The PDK used here is ASAP7 with modified .lib files: the timing, capacitance and power values were changed, while the .lef, .gds and wire RC files are unchanged. All results below are for the modified .lib, and differ from what the original PDK gives.

**src/rtl/instruction_loader.sv**
```systemverilog
// Byte-stream loader for the instruction memory: packs 4 bytes (MSB first) into
// a 32-bit word and writes consecutive word addresses from 0 up to count-1.
module instruction_loader #(
    parameter int ADDRESS_WIDTH = 32,
    parameter int MAX_WORDS     = 64,
    parameter int COUNT_WIDTH   = 8
) (
    input  logic                     clock,
    input  logic                     reset,
    input  logic                     start,
    input  logic [COUNT_WIDTH-1:0]   instruction_count,
    input  logic [7:0]               byte_data,
    input  logic                     byte_valid,
    output logic                     byte_ready,
    output logic                     mem_write_enable,
    output logic [ADDRESS_WIDTH-1:0] mem_write_address,
    output logic [31:0]              mem_write_data,
    output logic                     busy,
    output logic                     load_done,
    output logic                     load_error
);

    typedef enum logic [1:0] {
        IDLE    = 2'd0,
        RECEIVE = 2'd1,
        WRITE   = 2'd2,
        DONE    = 2'd3
    } state_t;

    state_t                   state_reg;
    logic [COUNT_WIDTH-1:0]   count_reg;
    logic [COUNT_WIDTH-1:0]   word_index_reg;
    logic [1:0]               byte_index_reg;
    logic [31:0]              shift_reg;
    logic [31:0]              shift_next;
    logic [31:0]              write_data_reg;
    logic [ADDRESS_WIDTH-1:0] write_address_reg;
    logic                     error_reg;

    assign shift_next = {shift_reg[23:0], byte_data};

    always_ff @(posedge clock or posedge reset) begin
        if (reset) begin
            state_reg         <= IDLE;
            count_reg         <= '0;
            word_index_reg    <= '0;
            byte_index_reg    <= '0;
            shift_reg         <= '0;
            write_data_reg    <= '0;
            write_address_reg <= '0;
            error_reg         <= 1'b0;
        end else begin
            case (state_reg)
                IDLE, DONE: begin
                    if (start) begin
                        count_reg      <= instruction_count;
                        word_index_reg <= '0;
                        byte_index_reg <= '0;
                        error_reg      <= 1'b0;
                        if (instruction_count == '0) begin
                            state_reg <= DONE;
                        end else if (instruction_count > COUNT_WIDTH'(MAX_WORDS)) begin
                            error_reg <= 1'b1;
                            state_reg <= DONE;
                        end else begin
                            state_reg <= RECEIVE;
                        end
                    end
                end
                RECEIVE: begin
                    if (byte_valid) begin
                        shift_reg      <= shift_next;
                        byte_index_reg <= byte_index_reg + 2'd1;
                        // Capture the finished word so address/data hold after the strobe.
                        if (byte_index_reg == 2'd3) begin
                            write_data_reg    <= shift_next;
                            write_address_reg <= ADDRESS_WIDTH'(word_index_reg);
                            state_reg         <= WRITE;
                        end
                    end
                end
                WRITE: begin
                    if (word_index_reg == count_reg - COUNT_WIDTH'(1)) begin
                        state_reg <= DONE;
                    end else begin
                        word_index_reg <= word_index_reg + COUNT_WIDTH'(1);
                        byte_index_reg <= '0;
                        state_reg      <= RECEIVE;
                    end
                end
                default: state_reg <= IDLE;
            endcase
        end
    end

    assign byte_ready        = (state_reg == RECEIVE);
    assign mem_write_enable  = (state_reg == WRITE);
    assign busy              = (state_reg == RECEIVE) || (state_reg == WRITE);
    assign load_done         = (state_reg == DONE);
    assign load_error        = error_reg;
    assign mem_write_address = write_address_reg;
    assign mem_write_data    = write_data_reg;

endmodule

```
**config.mk**
```make
export PLATFORM = asap7
export DESIGN_NAME = instruction_loader
export DESIGN_NICKNAME = d
export VERILOG_FILES = /design/src/rtl/instruction_loader.sv
export SDC_FILE = /design/constraint.sdc
export NUM_CORES = 1
export LEC_CHECK = 0
export ABC_AREA = 1
export BC_NLDM_LIB_FILES = /design/modified/asap7sc7p5t_AO_RVT_FF_nldm_211120.lib /design/modified/asap7sc7p5t_INVBUF_RVT_FF_nldm_220122.lib /design/modified/asap7sc7p5t_OA_RVT_FF_nldm_211120.lib /design/modified/asap7sc7p5t_SIMPLE_RVT_FF_nldm_211120.lib /design/modified/asap7sc7p5t_SEQ_RVT_FF_nldm_220123.lib
export BUFFER_PORTS_ARGS = -buffer_cell BUFx4_ASAP7_75t_R
export CAP_MARGIN = 20
export CORE_UTILIZATION = 55
export CORNER = BC
export DETAILED_ROUTE_END_ITERATION = 7
export PLACE_DENSITY = 0.8
export SYNTH_ARGS = -nofsm -noshare
export SYNTH_HDL_FRONTEND = slang
export SYNTH_SLANG_ARGS = --single-unit
```
**constraint.sdc**
```tcl
# times in ps, capacitances in fF
create_clock -name clock -period 420 [get_ports clock]
set_input_delay 63 -clock clock [delete_from_list [all_inputs] [get_ports clock]]
set_output_delay 63 -clock clock [all_outputs]
set_load 1 [all_outputs]
```
**asap7_excerpts/config.mk**
```make
# Some lines of asap7/config.mk
# A value set with ?= is a default, which the design's own settings replace.
export DONT_USE_CELLS          = *x1p*_ASAP7* *xp*_ASAP7*
export DONT_USE_CELLS          += SDF* ICG*
export IO_PLACER_H             ?= M4
export IO_PLACER_V             ?= M5
export PLACE_DENSITY ?= 0.60
export MIN_ROUTING_LAYER       ?= M2
export MIN_CLK_ROUTING_LAYER   ?= M4
export MAX_ROUTING_LAYER       ?= M7
```
**asap7_excerpts/tech.lef**
```lef
# Some lines of asap7/lef/asap7_tech_1x_201209.lef
LAYER M1
  TYPE ROUTING ;
  DIRECTION VERTICAL ;
  PITCH 0.036 ;
  WIDTH 0.018 ;
END M1
LAYER M2
  TYPE ROUTING ;
  DIRECTION HORIZONTAL ;
  WIDTH 0.018 ;
  PITCH 0.045 0.036 ;
END M2
LAYER M3
  TYPE ROUTING ;
  DIRECTION VERTICAL ;
  PITCH 0.036 ;
  WIDTH 0.018 ;
END M3
LAYER M4
  TYPE ROUTING ;
  DIRECTION HORIZONTAL ;
  PITCH 0.048 ;
  WIDTH 0.024 ;
END M4
LAYER M5
  TYPE ROUTING ;
  DIRECTION VERTICAL ;
  PITCH 0.048 ;
  WIDTH 0.024 ;
END M5
LAYER M6
  TYPE ROUTING ;
  DIRECTION HORIZONTAL ;
  PITCH 0.064 ;
  WIDTH 0.032 ;
END M6
LAYER M7
  TYPE ROUTING ;
  DIRECTION VERTICAL ;
  PITCH 0.064 ;
  WIDTH 0.032 ;
  TYPE ROUTING ;
  DIRECTION VERTICAL ;
END M7
# Some lines of asap7/lef/asap7sc7p5t_28_R_1x_220121a.lef
SITE asap7sc7p5t
  CLASS CORE ;
  SIZE 0.054 BY 0.270 ;
END asap7sc7p5t
```
**asap7_excerpts/setRC.tcl**
```tcl
# Some lines of asap7/setRC.tcl
# kohm/um and fF/um, for estimates until the routed wires are extracted.
set_layer_rc -layer M2 -resistance 4.62311E-02 -capacitance 1.84542E-01
set_layer_rc -layer M3 -resistance 3.63251E-02 -capacitance 1.53955E-01
set_layer_rc -layer M4 -resistance 2.03083E-02 -capacitance 1.89434E-01
set_layer_rc -layer M5 -resistance 1.93005E-02 -capacitance 1.71593E-01
set_layer_rc -layer M6 -resistance 1.18619E-02 -capacitance 1.76146E-01
set_layer_rc -layer M7 -resistance 1.25311E-02 -capacitance 1.47030E-01
set_wire_rc -signal -resistance 3.23151E-02 -capacitance 1.73323E-01
set_wire_rc -clock -resistance 5.13971E-02 -capacitance 1.44549E-01
```
**asap7_excerpts/modified/cells.lib**
```liberty
/* Modified .lib (not the original ASAP7 values) */
/* An excerpt, not the whole library; the values are the modified ones that the flow read. Cells:
   for some kinds of gate, the type with the most instances after synthesis. Some cells of the worst
   setup path after synthesis are included. Some of that path's arcs have their delay table, with
   only the index points near the path's slews and loads. Where several tables fit an arc's edges,
   the slowest sets its delay; tables that set no delay on this path are left out. Further tables
   are examples, with their first few index points only. Units and nominal conditions, the same in
   each file, are given once. Everything else is left out. */
/* /design/modified/asap7sc7p5t_AO_RVT_FF_nldm_211120.lib (modified) */
library (asap7sc7p5t_AO_RVT_FF_nldm_211120) {
  delay_model : table_lookup;
  capacitive_load_unit (1,ff);
  leakage_power_unit : "1pW";
  time_unit : "1ps";
  voltage_unit : "1V";
  input_threshold_pct_fall : 50;
  input_threshold_pct_rise : 50;
  nom_voltage : 0.77;
  output_threshold_pct_fall : 50;
  output_threshold_pct_rise : 50;
  slew_lower_threshold_pct_fall : 10;
  slew_lower_threshold_pct_rise : 10;
  slew_upper_threshold_pct_fall : 90;
  slew_upper_threshold_pct_rise : 90;
  lu_table_template (delay_template_7x7_x1) {
    variable_1 : input_net_transition;
    variable_2 : total_output_net_capacitance;
  }
  power_lut_template (power_template_7x7_x1) {
    variable_1 : input_transition_time;
    variable_2 : total_output_net_capacitance;
  }
  cell (AO21x1_ASAP7_75t_R) {
    area : 0.08748;
    leakage_power () {
      value : 130.404;
    }
    pin (Y) {
      direction : output;
      function : "(A1 * A2) + (B)";
      timing () {
        related_pin : "A1";
        timing_sense : positive_unate;
        timing_type : combinational;
        cell_rise (delay_template_7x7_x1) {
          index_1 ("5, 10, 20");
          index_2 ("0.72, 1.44");
          values ( \
            "16.4894, 19.5313", \
            "17.6635, 20.7104", \
            "19.6074, 22.7101" \
          );
        }
      }
      internal_power () {
        related_pin : "B";
        when : "(!A1 * !A2)";
        rise_power (power_template_7x7_x1) {
          index_1 ("5, 10");
          index_2 ("0.72, 1.44");
          values ( \
            "0.0971591, 0.10173", \
            "0.092494, 0.0962551" \
          );
        }
      }
    }
    pin (A1) {
      direction : input;
      capacitance : 0.508407;
    }
    pin (A2) {
      direction : input;
      capacitance : 0.520022;
    }
    pin (B) {
      direction : input;
      capacitance : 0.52026;
    }
  }
}
/* /design/modified/asap7sc7p5t_INVBUF_RVT_FF_nldm_220122.lib (modified) */
library (asap7sc7p5t_INVBUF_RVT_FF_nldm_211120) {
  lu_table_template (delay_template_7x7_x1) {
    variable_1 : input_net_transition;
    variable_2 : total_output_net_capacitance;
  }
  cell (BUFx12f_ASAP7_75t_R) {
    area : 0.26244;
    pin (Y) {
      direction : output;
      function : "A";
      timing () {
        related_pin : "A";
        timing_sense : positive_unate;
        timing_type : combinational;
        cell_fall (delay_template_7x7_x1) {
          index_1 ("20, 40, 80");
          index_2 ("11.52, 23.04");
          values ( \
            "22.3517, 25.8966", \
            "27.6916, 31.3538", \
            "35.1902, 39.057" \
          );
        }
      }
    }
    pin (A) {
      direction : input;
      capacitance : 3.09608;
    }
  }
  cell (BUFx2_ASAP7_75t_R) {
    area : 0.0729;
    leakage_power () {
      value : 92.1973;
    }
    pin (Y) {
      direction : output;
      function : "A";
    }
    pin (A) {
      direction : input;
      capacitance : 0.68668;
    }
  }
  cell (INVx1_ASAP7_75t_R) {
    area : 0.04374;
    leakage_power () {
      value : 58.383;
    }
    pin (Y) {
      direction : output;
      function : "!A";
      timing () {
        related_pin : "A";
        timing_sense : negative_unate;
        timing_type : combinational;
        cell_rise (delay_template_7x7_x1) {
          index_1 ("5, 10");
          index_2 ("0.72, 1.44");
          values ( \
            "6.17767, 8.52665", \
            "7.93568, 10.5269" \
          );
        }
      }
    }
    pin (A) {
      direction : input;
      capacitance : 0.731576;
    }
  }
}
/* /design/modified/asap7sc7p5t_OA_RVT_FF_nldm_211120.lib (modified) */
library (asap7sc7p5t_OA_RVT_FF_nldm_211120) {
  lu_table_template (delay_template_7x7_x1) {
    variable_1 : input_net_transition;
    variable_2 : total_output_net_capacitance;
  }
  cell (OA21x2_ASAP7_75t_R) {
    area : 0.10206;
    leakage_power () {
      value : 247.441;
    }
    pin (Y) {
      direction : output;
      function : "(A1 * B) + (A2 * B)";
      timing () {
        related_pin : "A1";
        timing_sense : positive_unate;
        timing_type : combinational;
        cell_rise (delay_template_7x7_x1) {
          index_1 ("5, 10");
          index_2 ("1.44, 2.88");
          values ( \
            "21.4609, 24.9333", \
            "23.4663, 26.9394" \
          );
        }
      }
    }
    pin (A1) {
      direction : input;
      capacitance : 0.704927;
    }
    pin (A2) {
      direction : input;
      capacitance : 0.739279;
    }
    pin (B) {
      direction : input;
      capacitance : 0.725406;
    }
  }
}
/* /design/modified/asap7sc7p5t_SIMPLE_RVT_FF_nldm_211120.lib (modified) */
library (asap7sc7p5t_SIMPLE_RVT_FF_nldm_250407) {
  lu_table_template (delay_template_7x7) {
    variable_1 : input_net_transition;
    variable_2 : total_output_net_capacitance;
  }
  power_lut_template (power_template_7x7) {
    variable_1 : input_transition_time;
    variable_2 : total_output_net_capacitance;
  }
  cell (AND3x1_ASAP7_75t_R) {
    area : 0.08748;
    cell_leakage_power : 91.5649;
    leakage_power () {
      value : 91.5649;
    }
    pin (Y) {
      direction : output;
      function : "(A * B * C)";
      timing () {
        related_pin : "A";
        timing_sense : positive_unate;
        timing_type : combinational;
        cell_rise (delay_template_7x7) {
          index_1 ("5, 10, 20");
          index_2 ("0.72, 1.44");
          values ( \
            "19.2413, 22.3685", \
            "20.7752, 23.885", \
            "23.8159, 26.942" \
          );
        }
      }
    }
    pin (A) {
      direction : input;
      capacitance : 0.56839;
    }
    pin (B) {
      direction : input;
      capacitance : 0.532829;
    }
    pin (C) {
      direction : input;
      capacitance : 0.561513;
    }
  }
  cell (NAND2x1_ASAP7_75t_R) {
    area : 0.08748;
    cell_leakage_power : 123.409;
    leakage_power () {
      value : 123.409;
    }
    pin (Y) {
      direction : output;
      function : "(!A) + (!B)";
    }
    pin (A) {
      direction : input;
      capacitance : 0.917133;
    }
    pin (B) {
      direction : input;
      capacitance : 0.918467;
    }
  }
  cell (NAND2x2_ASAP7_75t_R) {
    area : 0.1458;
    pin (Y) {
      direction : output;
      function : "(!A) + (!B)";
      timing () {
        related_pin : "A";
        timing_sense : negative_unate;
        timing_type : combinational;
        cell_rise (delay_template_7x7) {
          index_1 ("5, 10, 20");
          index_2 ("1.44, 2.88, 5.76");
          values ( \
            "12.4776, 15.7462, 22.0908", \
            "15.1448, 18.4332, 24.8182", \
            "19.8048, 23.7409, 30.4024" \
          );
        }
      }
      timing () {
        related_pin : "B";
        timing_sense : negative_unate;
        timing_type : combinational;
        cell_rise (delay_template_7x7) {
          index_1 ("5, 10, 20, 40, 80, 160");
          index_2 ("1.44, 2.88, 5.76, 11.52");
          values ( \
            "10.2749, 13.6768, 20.1416, 32.6718", \
            "12.8352, 16.2679, 22.7634, 35.3772", \
            "16.4759, 21.003, 28.2172, 40.8726", \
            "21.8225, 27.7069, 37.1762, 52.0093", \
            "29.8185, 37.5812, 50.0146, 69.5071", \
            "42.1822, 52.2092, 68.7076, 94.4948" \
          );
        }
      }
    }
    pin (A) {
      direction : input;
      capacitance : 1.78423;
    }
    pin (B) {
      direction : input;
      capacitance : 1.8885;
    }
  }
  cell (NOR2x1_ASAP7_75t_R) {
    area : 0.08748;
    cell_leakage_power : 53.6713;
    leakage_power () {
      value : 53.6713;
    }
    pin (Y) {
      direction : output;
      function : "(!A * !B)";
      internal_power () {
        related_pin : "B";
        rise_power (power_template_7x7) {
          index_1 ("5, 10");
          index_2 ("0.72, 1.44, 2.88");
          values ( \
            "0.658538, 0.673757, 0.685997", \
            "0.641617, 0.654238, 0.670871" \
          );
        }
      }
    }
    pin (A) {
      direction : input;
      capacitance : 1.13302;
    }
    pin (B) {
      direction : input;
      capacitance : 1.14836;
    }
  }
  cell (NOR2x2_ASAP7_75t_R) {
    area : 0.1458;
    pin (Y) {
      direction : output;
      function : "(!A * !B)";
      timing () {
        related_pin : "B";
        timing_sense : negative_unate;
        timing_type : combinational;
        cell_fall (delay_template_7x7) {
          index_1 ("10, 20, 40");
          index_2 ("1.44, 2.88");
          values ( \
            "7.49534, 9.5542", \
            "9.29239, 12.0151", \
            "11.6968, 15.2361" \
          );
        }
      }
    }
    pin (A) {
      direction : input;
      capacitance : 2.19264;
    }
    pin (B) {
      direction : input;
      capacitance : 2.31564;
    }
  }
  cell (NOR3x2_ASAP7_75t_R) {
    area : 0.2916;
    pin (Y) {
      direction : output;
      function : "(!A * !B * !C)";
      timing () {
        related_pin : "A";
        timing_sense : negative_unate;
        timing_type : combinational;
        cell_fall (delay_template_7x7) {
          index_1 ("20, 40, 80");
          index_2 ("2.88, 5.76, 11.52");
          values ( \
            "13.2856, 17.57, 24.8546", \
            "16.7809, 22.3367, 31.1625", \
            "21.5454, 28.7907, 40.2975" \
          );
        }
      }
    }
    pin (A) {
      direction : input;
      capacitance : 3.01649;
    }
    pin (B) {
      direction : input;
      capacitance : 2.94886;
    }
    pin (C) {
      direction : input;
      capacitance : 2.73716;
    }
  }
  cell (TIEHIx1_ASAP7_75t_R) {
    area : 0.04374;
    cell_leakage_power : 1.26268;
    leakage_power () {
      value : 1.26268;
    }
    pin (H) {
      direction : output;
      function : "1";
    }
  }
  cell (XOR2x2_ASAP7_75t_R) {
    area : 0.16038;
    cell_leakage_power : 260.238;
    leakage_power () {
      value : 260.238;
    }
    pin (Y) {
      direction : output;
      function : "(A * !B) + (!A * B)";
      timing () {
        related_pin : "A";
        timing_sense : negative_unate;
        timing_type : combinational;
        when : "B";
        cell_fall (delay_template_7x7) {
          index_1 ("5, 10");
          index_2 ("1.44, 2.88");
          values ( \
            "17.995, 20.015", \
            "19.277, 21.3018" \
          );
        }
      }
    }
    pin (A) {
      direction : input;
      capacitance : 0.796661;
    }
    pin (B) {
      direction : input;
      capacitance : 0.865392;
    }
  }
}
/* /design/modified/asap7sc7p5t_SEQ_RVT_FF_nldm_220123.lib (modified) */
library (asap7sc7p5t_SEQ_RVT_FF_nldm_220123) {
  lu_table_template (delay_template_7x7) {
    variable_1 : input_net_transition;
    variable_2 : total_output_net_capacitance;
  }
  power_lut_template (passive_power_template_7x1) {
    variable_1 : input_transition_time;
  }
  cell (DFFASRHQNx1_ASAP7_75t_R) {
    area : 0.37908;
    leakage_power () {
      value : 232.619;
    }
    pin (QN) {
      direction : output;
      function : "IQN";
      timing () {
        related_pin : "CLK";
        timing_sense : non_unate;
        timing_type : rising_edge;
        cell_fall (delay_template_7x7) {
          index_1 ("5, 10");
          index_2 ("1.44, 2.88, 5.76");
          values ( \
            "67.9404, 78.5511, 94.735", \
            "70.5229, 81.1348, 97.3138" \
          );
        }
      }
    }
    pin (CLK) {
      direction : input;
      capacitance : 0.488057;
      internal_power () {
        when : "(!D * !RESETN * !SETN * !QN)";
        rise_power (passive_power_template_7x1) {
          index_1 ("5, 10");
          values ( \
            "0.344535, 0.33955" \
          );
        }
      }
    }
    pin (D) {
      direction : input;
      capacitance : 0.604726;
    }
    pin (RESETN) {
      direction : input;
      capacitance : 0.778822;
    }
    pin (SETN) {
      direction : input;
      capacitance : 1.12953;
    }
    ff (IQN,IQNN) {
      clear : "!SETN";
      clocked_on : "CLK";
      next_state : "!D";
      preset : "!RESETN";
    }
  }
}
```
(results with the modified .lib)
# Use of the excerpt's cells after synthesis
# synth_cell_usage
cell_type	n	area_um2
NOR2x1	95	8.311
INVx1	95	4.155
DFFASRHQNx1	85	32.222
AO21x1	66	5.774
BUFx2	40	2.916
AND3x1	24	2.100
NAND2x1	14	1.225
XOR2x2	12	1.925
OA21x2	10	1.021
NOR2x2	6	0.875
NAND2x2	5	0.729
NOR3x2	1	0.292
BUFx12f	1	0.262
TIEHIx1	1	0.044
types not in the excerpt (12)	32	4.272
total	487	66.120

# Slew, load and delay along the worst setup path after synthesis
# Ideal clock, no wire load.
# synth_launch
path_kind	register to register
launch_clock_arrival_ps	0.0
# synth_path_arcs
cell_type	arc	edge_in_out	input_transition_ps	fanout	output_load_fF	arc_delay_ps	out_arrival_ps
DFFASRHQNx1	CLK to QN	rise to fall	0.0	5	5.14	88.7	88.7
NAND2x2	B to Y	fall to rise	63.1	2	3.05	34.1	122.7
XOR2x2	A to Y	rise to rise	40.2	1	0.73	28.3	151.1
XOR2x2	A to Y	rise to fall	7.0	1	1.73	18.9	170.0
NAND2x2	A to Y	fall to rise	9.1	2	2.50	17.1	187.1
NOR2x1	B to Y	rise to fall	21.2	1	1.89	13.5	200.5
NAND2x2	B to Y	fall to rise	15.3	1	3.02	19.1	219.6
NOR3x2	A to Y	rise to fall	27.3	3	6.89	20.8	240.5
BUFx12f	A to Y	fall to fall	27.7	10	15.36	25.6	266.1
NOR2x2	B to Y	fall to rise	14.2	1	2.32	10.1	276.1
NOR2x2	B to Y	rise to fall	16.2	1	2.31	10.1	286.3
NOR2x2	B to Y	fall to rise	18.8	1	0.60	7.8	294.0
# synth_path_end
t_arrival_ps	294.0
required_ps	394.9
setup_slack_ps	100.8

(results with the modified .lib)
==> reports/qor.txt <==
Internal power = 1.01 mW
# clock sinks = 85
FF-to-FF setup slack = 61 ps
Crit. End Element = output pin
Clk network pwr share = 10.9%
H-tree depth = 3
Fin crit share = 86.6%
Crit Path Max Fanout = 13
Worst reg2reg path depth = 10
Clock Latency Late Sink = 60 ps
Yosys top cell area share = 48.7%
Ant. Diodes = 0
Worst path slowest cell = DFFASRHQNx1
Core Footprint = 118 um^2
Worst Hold Class = in -> async
# port buffers = 64
Reg2reg end = word_index_reg[6]
First-pass GRT wire length = 1.72 mm
DR WL/cell = 1.46 um
Buf/Inv on CP = 3
Most common library cells after synthesis = INVx1 (95), NOR2x1 (95), DFFASRHQNx1 (85)
Post_cts resized = 0
Cell Pwr Density = 21000 nW/um^2
Synthesized flop and latch total = 85
Post-route DRC = 0
Top cells by area, synth = DFFASRHQNx1 (49%), NOR2x1 (13%), AO21x1 (8.7%)
Commonest register cell after synthesis = DFFASRHQNx1
Final setup violating endpoints = 0
Initial Utilization = 56.1%
Combinational Power Share = 49.9%
Crit path from = state_reg[1]
Pre-antenna DRT Iters = 3
Row count = 40
Antenna Nets Post-Route = 0
Worst Tran Pin Value = 170 ps
Worst setup SP type = flip-flop
Total Negative Setup Slacks = 0 ps
Post-Layout Inst Area = 78.9 um^2
Critical path's top delay family = flip-flops
Crit path to = busy
Max incr delay on CP = 103 ps
Die Span Y = 13.0 um
Fin util = 67.0%
Status = completed
Area after DPL = 77.1 um^2
Slew HR = 47.0%
Syn Inst Count = 487
Fmax = 2750 MHz
Grt total ovfl = 0
Final #Nets = 653
DR vias = 4109
Synth async-reset ratio = 100%
Tmin final = 364 ps
Max-Cap Viols = 0
Unrepaired setup endpoints after global routing = no
Peak supply drop = 0.00843 V
Vias in the first global route = 3822
Max-slew violations = 0
Total track usage = 7.88%
Final hold violation count = 0
Num CTS Buffers = 9
Die Area = 168 um^2
Levels on crit path = 5
Top Ports = 89
Sequential area share after synthesis = 48.7%
Clk_skew = 4.48 ps
Critical R2R Launch = count_reg[1]
Dominant cell type by area after synthesis = DFFASRHQNx1
Die Wd = 13.0 um
Layout area overhead = 19.3%
Largest net degree at the start of global routing = 45
Clock tree root buffer cell = BUFx4
Yosys warns = 1
Routed wire length = 1.05 mm
Largest register FFs = 32
DP HPWL = 798 um
Routability cong. = 0.535
P_leak = 50.1 nW
CP arrival = 301 ps
Max clock buf depth = 2
# Post-CTS Setup Buffers = 0
Sw Share = 39.0%
Tot Pwr = 1.66 mW
CP Class = reg -> out
Fraction of layout cells with a size suffix above 1 = 20.1%
Distinct cells, synth = 26
CTS tree = built
Sequential power share = 39.2%
Crit-path cells = INVx1 > NOR2x1 > NOR2x1 > INVx1 > BUFx4
Crit path required time = 357 ps
Via density = 5.72
Hold buffers post-CTS = 0
1st-iter DRT viols = 104
CTS clk-pin slew, worst paths = 23 ps
Mapped Area = 66.1 um^2
Syn avg cell area = 0.136 um^2
Psw = 0.645 mW
-- how the worst min path moves through the flow --
stage                          from            endpoint  slack [ps]  depth (start not counted)
6_report                      reset  mem_write_data[30]          16                          2
5_1_grt                byte_data[0]   mem_write_data[0]          12                          2
4_1_cts                byte_data[5]   mem_write_data[5]          16                          2
3_5_place_dp           shift_reg[7]  mem_write_data[15]          78                          2
3_3_place_gp     mem_write_data[28]  mem_write_data[28]          78                          2
2_1_floorplan  instruction_count[1]        count_reg[1]          64                          1
-- area by class of cell --
| cell class | count | area, um^2 |
|---|---|---|
| fillers | 644 | 38.9 |
| flip-flops and latches | 85 | 32.2 |
| multi-input cells | 261 | 26.3 |
| repair buffers | 69 | 7.09 |
| tie cells | 109 | 4.77 |
| inverters | 98 | 4.36 |
| well taps | 80 | 2.33 |
| clock buffers | 10 | 1.09 |
| clock inverters | 6 | 0.714 |
-- stage by stage --
stage / setup WS (ps) / std cells / hold slack (ps)
floorplan: 101 / 594 / 64.0
CTS: 54.5 / 718 / 16.3
global placement: 76.4 / 702 / 78.2
global route: 43.9 / 718 / 11.9
detailed placement: 68.7 / 702 / 78.5
finish: 56.3 / 718 / 16.1
-- layer usage --
layer  global-route usage (%)  up-vias  wire, um
M5                       2.72        0        39
M4                       3.35       48       106
M2                       18.3     2215       423
M3                       14.8      216       479
M7                          0        -         0
M6                          0        0         0
M1                          -     1630         -
-- layout by cell type, fill, tap and decap left out --
| cell type | Yosys | layout |
|---|---|---|
| AOI21x1 | 4 | 4 |
| AOI22x1 | 1 | 1 |
| INVx5 | 0 | 2 |
| XOR2x2 | 12 | 12 |
| AND2x4 | 1 | 1 |
| BUFx6f | 0 | 2 |
| BUFx8 | 0 | 1 |
| NOR3x2 | 1 | 1 |
| XOR2x1 | 1 | 1 |
| TIEHIx1 | 1 | 85 |
| NOR2x1 | 95 | 95 |
| INVx1 | 95 | 94 |
| AND4x1 | 1 | 1 |
| AND3x2 | 0 | 1 |
| INVx2 | 2 | 5 |
| INVx3 | 1 | 2 |
| AND2x2 | 1 | 1 |
| AO21x1 | 66 | 66 |
| DFFASRHQNx1 | 85 | 85 |
| NOR2x2 | 6 | 6 |
| OAI21x1 | 3 | 3 |
| OA21x2 | 10 | 10 |
| AND3x1 | 24 | 23 |
| BUFx3 | 0 | 3 |
| NAND2x1 | 14 | 14 |
| NOR3x1 | 14 | 14 |
| BUFx4 | 0 | 73 |
| TIELOx1 | 1 | 24 |
| NAND2x2 | 5 | 5 |
| CKINVDCx5p33 | 0 | 1 |
| XNOR2x2 | 2 | 2 |
-- power by group through the flow --
stage | clock, mW | combinational [mW] | sequential [mW]
after floorplan | 0 | 0.650 | 0.648
after global placement | 0 | 0.817 | 0.657
after detailed placement | 0 | 0.827 | 0.660
after CTS | 0.184 | 0.831 | 0.650
after global routing | 0.194 | 0.869 | 0.659
final | 0.181 | 0.825 | 0.649
-- cell families after synthesis --
kind of cell	count (synthesis)	share of synthesized area [%]
simple gates	162	24.4
buf+inv	139	11.4
flops	85	48.7
compound gates	84	11.7
xor+xnor	15	3.66
other cells	2	0.132
Power figures use the tool's default switching activity.
